--- src/rtl/wishbone_ctrl_classic_if.sv ---
// Wishbone classic bus bundle. The controller drives cyc/stb/we/adr/dat_o.
// The device returns dat_i/ack_i.
interface wishbone_classic #(
  parameter int unsigned ADR_WIDTH = 8,
  parameter int unsigned DAT_WIDTH = 8
) ();
  logic                 clk_i;
  logic                 rst_i;
  logic                 cyc_o;
  logic                 stb_o;
  logic                 we_o;
  logic [ADR_WIDTH-1:0] adr_o;
  logic [DAT_WIDTH-1:0] dat_o;
  logic [DAT_WIDTH-1:0] dat_i;
  logic                 ack_i;

  modport controller (
    input  clk_i, rst_i, dat_i, ack_i,
    output cyc_o, stb_o, we_o, adr_o, dat_o
  );

  modport device (
    input  clk_i, rst_i, cyc_o, stb_o, we_o, adr_o, dat_o,
    output dat_i, ack_i
  );
endinterface

--- src/rtl/wishbone_ctrl_classic.sv ---
// Single-transaction Wishbone classic controller (IDLE/CYCLE FSM, registered outputs).
// Define WISHBONE_CTRL_TIMEOUT_EN to abort a cycle after TIMEOUT edges without ack.
module wishbone_ctrl_classic #(
  parameter int unsigned ADR_WIDTH = 8,
  parameter int unsigned DAT_WIDTH = 8,
  parameter int unsigned TIMEOUT   = 16
) (
  wishbone_classic.controller  wb,
  input  logic                 start,
  input  logic                 write_en,
  input  logic [ADR_WIDTH-1:0] addr,
  input  logic [DAT_WIDTH-1:0] write_data,
  output logic [DAT_WIDTH-1:0] read_data,
  output logic                 busy,
  output logic                 done,
  output logic                 err
);

  if (TIMEOUT < 2) begin : g_bad_timeout
    $error("wishbone_ctrl_classic: TIMEOUT must be >= 2");
  end

  typedef enum logic {IDLE, CYCLE} state_e;

  state_e                 state_q, state_d;
  logic                   busy_q, busy_d;
  logic                   we_q, we_d;
  logic [ADR_WIDTH-1:0]   adr_q, adr_d;
  logic [DAT_WIDTH-1:0]   dat_q, dat_d;
  logic [DAT_WIDTH-1:0]   rdata_q, rdata_d;
  logic                   done_q, done_d;

`ifdef WISHBONE_CTRL_TIMEOUT_EN
  localparam int unsigned CNT_W = $clog2(TIMEOUT);
  logic [CNT_W-1:0] cnt_q, cnt_d;
  logic             err_q, err_d;
`endif

  // NOTE: every _d gets a default before the case, so no path can infer a latch.
  always_comb begin
    state_d = state_q;
    busy_d  = busy_q;
    we_d    = we_q;
    adr_d   = adr_q;
    dat_d   = dat_q;
    rdata_d = rdata_q;
    done_d  = 1'b0;
`ifdef WISHBONE_CTRL_TIMEOUT_EN
    cnt_d   = cnt_q;
    err_d   = 1'b0;
`endif
    unique case (state_q)
      IDLE: begin
        if (start) begin
          state_d = CYCLE;
          busy_d  = 1'b1;
          we_d    = write_en;
          adr_d   = addr;
          dat_d   = write_data;
`ifdef WISHBONE_CTRL_TIMEOUT_EN
          cnt_d   = '0;
`endif
        end
      end
      CYCLE: begin
        // Ack is checked first so it wins over a simultaneous timeout.
        if (wb.ack_i) begin
          state_d = IDLE;
          busy_d  = 1'b0;
          done_d  = 1'b1;
          if (!we_q) rdata_d = wb.dat_i;
        end
`ifdef WISHBONE_CTRL_TIMEOUT_EN
        else if (cnt_q == CNT_W'(TIMEOUT - 1)) begin
          state_d = IDLE;
          busy_d  = 1'b0;
          done_d  = 1'b1;
          err_d   = 1'b1;
          cnt_d   = '0;
        end else begin
          cnt_d   = cnt_q + CNT_W'(1);
        end
`endif
      end
    endcase
  end

  // NOTE: state registers use non-blocking assignments so every flop samples pre-edge values.
  always_ff @(posedge wb.clk_i) begin
    if (wb.rst_i) begin
      state_q <= IDLE;
      busy_q  <= 1'b0;
      we_q    <= 1'b0;
      adr_q   <= '0;
      dat_q   <= '0;
      rdata_q <= '0;
      done_q  <= 1'b0;
`ifdef WISHBONE_CTRL_TIMEOUT_EN
      cnt_q   <= '0;
      err_q   <= 1'b0;
`endif
    end else begin
      state_q <= state_d;
      busy_q  <= busy_d;
      we_q    <= we_d;
      adr_q   <= adr_d;
      dat_q   <= dat_d;
      rdata_q <= rdata_d;
      done_q  <= done_d;
`ifdef WISHBONE_CTRL_TIMEOUT_EN
      cnt_q   <= cnt_d;
      err_q   <= err_d;
`endif
    end
  end

  assign wb.cyc_o   = busy_q;
  assign wb.stb_o   = busy_q;
  assign wb.we_o    = we_q;
  assign wb.adr_o   = adr_q;
  assign wb.dat_o   = dat_q;
  assign busy       = busy_q;
  assign done       = done_q;
  assign read_data  = rdata_q;
`ifdef WISHBONE_CTRL_TIMEOUT_EN
  assign err        = err_q;
`else
  assign err        = 1'b0;
`endif

endmodule

--- src/flat_wrapper.sv ---
// flat-port wrapper written by rule: the top's interface ports become plain ports
module wishbone_ctrl_classic_flat 
#(
  parameter int unsigned ADR_WIDTH = 8,
  parameter int unsigned DAT_WIDTH = 8,
  parameter int unsigned TIMEOUT   = 16
)
  (start, write_en, addr, write_data, read_data, busy, done, err, wb_clk_i, wb_rst_i, wb_dat_i, wb_ack_i, wb_cyc_o, wb_stb_o, wb_we_o, wb_adr_o, wb_dat_o);
  wishbone_classic #(.ADR_WIDTH(ADR_WIDTH), .DAT_WIDTH(DAT_WIDTH)) wb_i ();
  input  logic start;
  input  logic write_en;
  input  logic [ADR_WIDTH-1:0] addr;
  input  logic [DAT_WIDTH-1:0] write_data;
  output logic [DAT_WIDTH-1:0] read_data;
  output logic busy;
  output logic done;
  output logic err;
  input wire logic [$bits(wb_i.clk_i)-1:0] wb_clk_i;
  input wire logic [$bits(wb_i.rst_i)-1:0] wb_rst_i;
  input wire logic [$bits(wb_i.dat_i)-1:0] wb_dat_i;
  input wire logic [$bits(wb_i.ack_i)-1:0] wb_ack_i;
  output wire logic [$bits(wb_i.cyc_o)-1:0] wb_cyc_o;
  output wire logic [$bits(wb_i.stb_o)-1:0] wb_stb_o;
  output wire logic [$bits(wb_i.we_o)-1:0] wb_we_o;
  output wire logic [$bits(wb_i.adr_o)-1:0] wb_adr_o;
  output wire logic [$bits(wb_i.dat_o)-1:0] wb_dat_o;
  assign wb_i.clk_i = wb_clk_i;
  assign wb_i.rst_i = wb_rst_i;
  assign wb_i.dat_i = wb_dat_i;
  assign wb_i.ack_i = wb_ack_i;
  assign wb_cyc_o = wb_i.cyc_o;
  assign wb_stb_o = wb_i.stb_o;
  assign wb_we_o = wb_i.we_o;
  assign wb_adr_o = wb_i.adr_o;
  assign wb_dat_o = wb_i.dat_o;
  wishbone_ctrl_classic #(.ADR_WIDTH(ADR_WIDTH), .DAT_WIDTH(DAT_WIDTH), .TIMEOUT(TIMEOUT)) u_core (.wb(wb_i), .start(start), .write_en(write_en), .addr(addr), .write_data(write_data), .read_data(read_data), .busy(busy), .done(done), .err(err));
endmodule
--- config.mk ---
export PLATFORM = ihp-sg13g2
export DESIGN_NAME = wishbone_ctrl_classic_flat
export DESIGN_NICKNAME = d
export VERILOG_FILES = /design/src/rtl/wishbone_ctrl_classic_if.sv /design/src/rtl/wishbone_ctrl_classic.sv /design/src/flat_wrapper.sv
export SDC_FILE = /design/constraint.sdc
export NUM_CORES = 1
export LEC_CHECK = 0
export CAP_MARGIN = 20
export CORE_MARGIN = 30
export CORE_UTILIZATION = 30
export CTS_BUF_LIST = sg13g2_buf_4 sg13g2_buf_8
export CTS_CLUSTER_SIZE = 7
export DETAILED_ROUTE_END_ITERATION = 10
export DONT_BUFFER_PORTS = 1
export GPL_TIMING_DRIVEN = 0
export PLACE_DENSITY = 0.41
export SLEW_MARGIN = 25
export SYNTH_ARGS = -nofsm -noshare
export SYNTH_HDL_FRONTEND = slang
export SYNTH_SLANG_ARGS = --single-unit
--- constraint.sdc ---
create_clock -name wb_clk_i -period 0.8 [get_ports wb_clk_i]
set_input_delay 0.16 -clock wb_clk_i [delete_from_list [all_inputs] [get_ports wb_clk_i]]
set_output_delay 0.16 -clock wb_clk_i [all_outputs]
set_load 0.1 [all_outputs]
==> impl_metrics.toml, run 1 <==
[status]
status = "finished, violations left"
violations = "setup timing"

[setup_path]
crit_chain = "nand3b_1 -> buf_8 -> mux2_1 -> nor2b_2"
cp_slowest_cell = "dfrbpq_2"
cpPeakStageDelay_ns = 0.32
crit_arrival_ns = 1.06
crit_required_ns = 0.88
startpoint_type = "flip-flop"
critPathKind = "reg2reg"
critPathMaxFanout = 8
end_kind = "flip-flop"
r2r_cells = 4

[clock_network]
root_buffer = "buf_4"
htreeDepth = 2
cts_buffer_depth = 2
cts_inserted_buffers = 5
cts_tree = "done"
clock_sinks = 28
clk_latency_ns = 0.19
path_clk_slew_ns = 0.05

[sta]
setup_viol = 23
skew_ns = 0.00596
fin_ws_ns = -0.181
slew_violations = 0
relSlewSlack_pct = 81.9
worstMarginPinSlew_ns = 0.453
drv_fanout = 0
finalCritPeriodShare_pct = 123
hold_viol_final = 0
fin_crit_ns = 0.981
fmax_mhz = 1020
rsz0062_at_grt = "yes"

[routing]
drc_errors = 0
vias = 789
via_per_inst = 4.90
wirelength_um = 5250
drt_iter0_markers = 27
wl_metal4_um = 0
first_pass_iters = 3
wl_metal2_um = 2850
wl_per_cell_um = 32.6
routed-wl-metal3_um = 2400
top_layer = "Metal3"
ant_nets = 0

[global_routing]
globalRouteTotalUtil_pct = 3.43
antenna_found_initial = 0
grt_overflow = 0
grt_pass1_wl_um = 7590
grt_max_degree = 9
grt_pass1_vias = 929

[synth]
syn_area_per_cell_um2 = 19.0
yosysTopAreaCellShare_pct = 61.8
synth-seq-area-share_pct = 61.8
synth_mux_area_share_pct = 6.54
ys_seq_elements = 28
ys_top_cells_by_area = "dfrbpq_1 62%, nand2_1 11%, a21oi_1 7.8%"
synth_comb_area_leader = "simple AND/OR/NAND/NOR gates"
netlist-cell-type-count = 14
yosys_warnings = 1
synth_xor_xnor_area_share_pct = 0
synth_compound_area_share_pct = 7.76
synthCells = 117
syn-cell-area_mm2 = 0.00222
synth_area_leader_cell = "dfrbpq_1"
synth-simple-area-share_pct = 17.2

[final_layout]
synthToLayoutAreaGrowth_pct = 35.6
nFillCells = 439
final_util_pct = 42.4
antennaDiodeCount = 0
fin_nets = 190
finish.instance_area_mm2 = 0.00301
drive_gt1_share_pct = 46.0

[pwr]
p_leak_nw = 276
p_int_w = 0.00242
ir_worst_vdd_mv = 5.26
switching_share_pct = 22.6
seqPwrFrac_pct = 72.4
p_sw_w = 0.000706
pwr-share-comb_pct = 10.9
total_power_w = 0.00312
p_clk_share_pct = 16.8
power.density_mw_per_mm2 = 1040

[min_path]
hold_path_depth = 2
hold_path_class = "in2reg"

[placement]
postPlaceCellArea_mm2 = 0.00247
post-dp-hpwl_um = 4310
gp_congestion = 0.534
io_buffers = 0

[flow_run]
maxCapViolations = 0

[floorplanning]
fp.dieArea_mm2 = 0.0213
start_util_pct = 31.3
tap_cells = 0
chipHeight_um = 146
num_io_pins = 59
rows = 22
core_mm2 = 0.00711
fp.dieW_um = 146
[power groups by stage]
| stage | clock (W) | combinational (W) | sequential, W |
|---|---|---|---|
| detailed placement | 0 | 0.000214 | 0.00227 |
| CTS | 0.000553 | 0.000309 | 0.00226 |
| floorplan | 0 | 0.000175 | 0.00225 |
| global route | 0.000590 | 0.000368 | 0.00227 |
| finish | 0.000524 | 0.000339 | 0.00226 |
| global placement | 0 | 0.000200 | 0.00227 |
[per-layer routing]
metal	vias up	GRT usage (%)
Metal3	0	5.78
Metal5	-	0
Metal4	0	0
Metal1	456	-
Metal2	333	8.19
[cell usage after synthesis]
cell,count
nor2b_1,9
tiehi,1
buf_1,5
nand2b_1,2
buf_4,3
a21oi_1,19
dfrbpq_1,28
nor2_1,2
buf_2,1
buf_8,2
nand2_1,35
tielo,1
mux2_1,8
nand3b_1,1
[through the flow]
stage / cells / TNS, ns / setup WS (ns) / hold slack [ns]
final: 161 / -1.94 / -0.181 / 0.0592
after global routing: 161 / -2.96 / -0.215 / 0.0480
after CTS: 164 / -2.19 / -0.194 / 0.0535
after detailed placement: 151 / -5.84 / -0.420 / 0.269
after global placement: 144 / -1.34 / -0.169 / 0.268
after floorplan: 144 / -0.863 / -0.108 / 0.254
[final cells by class]
class	count	area (µm²)	area share [%]
plain buffers	9	214	7.11
clock buffers	5	72.6	2.41
clock inverters	2	10.9	0.361
multi-input cells	76	835	27.7
flip-flops and latches	28	1420	47.0
tie cells	29	210	6.99
repair buffers	12	252	8.37
[flip-flops by register name (all words and copies together), names as in the netlist]
name / count
u_core.wb.adr_o: 8
u_core.read_data: 8
u_core.busy: 1
u_core.wb.dat_o: 8
u_core.wb.we_o: 1
u_core.state_q: 1
u_core.done: 1
[repair_timing]
item,CTS,global route
setup buffers,7,1
resized for setup,57,28
pin swaps,9,6
hold buffers,0,0
endpoints found under the setup margin,54,33
[final timing paths]
path                               to  slack [ns]           start
hold / removal     u_core.wb.dat_o[4]        0.06   write_data[4]
setup reg to reg  u_core.read_data[5]       -0.18  u_core.wb.we_o
hold reg to reg           u_core.done        0.41  u_core.state_q
setup / recovery  u_core.read_data[5]       -0.18  u_core.wb.we_o
[cells in the final DEF (no fill, tap or decap)]
cell type	instances
nand2b_2	1
mux2_1	8
nand2_2	16
buf_2	2
nor2b_2	2
nor2_1	2
nand2b_1	1
buf_8	5
tielo	1
buf_1	8
a21oi_1	7
tiehi	28
nor2b_1	7
dfrbpq_1	3
dfrbpq_2	25
nand3b_1	1
inv_1	2
a21oi_2	12
buf_16	6
buf_4	5
nand2_1	19
[cells by family after synthesis]
| kind of cell | count (synthesis) |
|---|---|
| and+or+nand+nor | 49 |
| DFF | 28 |
| AOI/OAI and AO/OA | 19 |
| buffers and inverters | 11 |
| muxes | 8 |
| other | 2 |
[critical path: cells and delay by family, from the launching register on]
kind                   cells  cell delay (ns)
muxes                      1             0.14
DFF                        1             0.32
and+or+nand+nor            2             0.28
buffers and inverters      1             0.12
Power figures use the tool's default switching activity.
==> run 2: changes to the inputs <==
Settings changed: CAP_MARGIN 20 to unset, MAX_ROUTING_LAYER set to Metal4.
==> run 2 against run 1 <==
Net effect: the run still ends with setup timing unresolved; sequential share of layout area fell by 0.057 points; count of clock-buffer cells in the layout did not move; hold slack barely moved; critical path type unchanged; largest power group unchanged; highest routed layer unchanged.
==> impl_metrics.toml, run 2 (synthesized netlist as in run 1, its figures left out) <==
[floorplanning]
num_io_pins = 59
tap_cells = 0
fp.dieArea_mm2 = 0.0213
fp.dieW_um = 146
core_mm2 = 0.00711
start_util_pct = 31.3
rows = 22
chipHeight_um = 146

[clock_network]
path_clk_slew_ns = 0.05
cts_tree = "done"
root_buffer = "buf_4"
cts_inserted_buffers = 5
ctsHoldBuffers = 0
htreeDepth = 2
cts_buffer_depth = 2
clock_sinks = 28
clk_latency_ns = 0.19

[final_layout]
final_cell_mix = "28 x tiehi, 25 x dfrbpq_2, 18 x nand2_1"
final_util_pct = 42.4
final_common_cell = "tiehi"
drive_gt1_share_pct = 46.6
finish.instance_area_mm2 = 0.00302
fin_nets = 190
synthToLayoutAreaGrowth_pct = 35.8
antennaDiodeCount = 0

[setup_path]
crit_chain = "nand3b_1 -> buf_8 -> mux2_1 -> nor2b_2"
critPathMaxFanout = 8
critPathKind = "reg2reg"
startpoint_type = "flip-flop"
timing.rr.start = "u_core.wb.we_o"
reg2reg_slack_ns = -0.18
r2r_cells = 4
crit_required_ns = 0.88
crit_arrival_ns = 1.06
worst_r2r_endpoint = "u_core.read_data[5]"
cpPeakStageDelay_ns = 0.32
end_kind = "flip-flop"
cp-startpoint = "u_core.wb.we_o"
cp_slowest_cell = "dfrbpq_2"

[sta]
setup_viol = 24
finalCritPeriodShare_pct = 123
fmax_mhz = 1020
relSlewSlack_pct = 81.9
fin_crit_ns = 0.980
fin_ws_ns = -0.180
drv_fanout = 0
worstMarginPinSlew_ns = 0.454
slew_violations = 0
skew_ns = 0.00559
hold_viol_final = 0
rsz0062_at_grt = "yes"

[global_routing]
grt_pass1_vias = 934
antenna_found_initial = 0
grt_pass1_wl_um = 7600
grt_overflow = 0
globalRouteTotalUtil_pct = 4.76
grt_max_degree = 9

[routing]
wirelength_um = 5260
vias = 793
wl_per_cell_um = 32.7
ant_nets = 0
drc_errors = 0
first_pass_iters = 3
drt_iter0_markers = 22
via_per_inst = 4.93

[placement]
post-dp-hpwl_um = 4310
io_buffers = 0
postPlaceCellArea_mm2 = 0.00247
gp_congestion = 0.662

[min_path]
min-delay-start = "write_data[4]"
hold_end = "u_core.wb.dat_o[4]"
hold_path_depth = 2
hold_path_class = "in2reg"

[status]
violations = "setup timing"
status = "finished, violations left"

[pwr]
ir_worst_vdd_mv = 6.93
p_leak_nw = 276
power.density_mw_per_mm2 = 1040

[flow_run]
maxCapViolations = 0
## run 2: changes by cell type in the layout (fill, tap and decap cells not counted)
| cell | before | now |
|---|---|---|
| nand2_2 | 16 | 17 |
| nand2_1 | 19 | 18 |
## run 2: final cells by class
cell class	instances	area, µm²
fillers	441	4090
flip-flops and latches	28	1420
multi-input cells	76	838
repair buffers	12	252
plain buffers	9	214
tie cells	29	210
clock buffers	5	72.6
clock inverters	2	10.9
## run 2: through the flow
| step | hold WS [ns] | instances | setup TNS (ns) | power [W] | setup WS (ns) |
|---|---|---|---|---|---|
| global placement | 0.268 | 144 | -1.34 | 0.00247 | -0.169 |
| finish | 0.0592 | 161 | -1.93 | 0.00312 | -0.180 |
| floorplan | 0.254 | 144 | -0.863 | 0.00242 | -0.108 |
| detailed placement | 0.269 | 151 | -5.84 | 0.00248 | -0.420 |
| CTS | 0.0535 | 164 | -2.19 | 0.00312 | -0.194 |
| global route | 0.0480 | 161 | -2.98 | 0.00323 | -0.215 |
## run 2: worst max path at each step
stage | depth (start not counted) | to | slack (ns)
2_1_floorplan | 4 | u_core.read_data[0] | -0.11
3_3_place_gp | 4 | u_core.read_data[1] | -0.17
3_5_place_dp | 7 | u_core.wb.dat_o[6] | -0.42
4_1_cts | 4 | u_core.read_data[5] | -0.19
5_1_grt | 4 | u_core.read_data[5] | -0.22
6_report | 4 | u_core.read_data[5] | -0.18
## run 2: layer usage
layer	GRT usage [%]	wire length [µm]
Metal5	-	0
Metal2	8.21	2850
Metal4	0	0
Metal3	5.78	2410
## run 2: where the power goes
part | internal (W) | switching (W)
combinational | 0.000184 | 0.000156
clock | 0.000239 | 0.000284
sequential | 0.00199 | 0.000265
## run 2: repair_timing
action                     in CTS  in global routing
pin swaps                       9                  6
setup endpoints to repair      54                 33
gates resized for setup        57                 29
setup buffers                   7                  1
## run 2: worst max-delay path, delay by kind of cell (launching register included)
kind / cells / cell delay [ns]
multiplexers: 1 / 0.14
AND/OR/NAND/NOR: 2 / 0.28
flip-flops: 1 / 0.32
buffers and inverters: 1 / 0.12
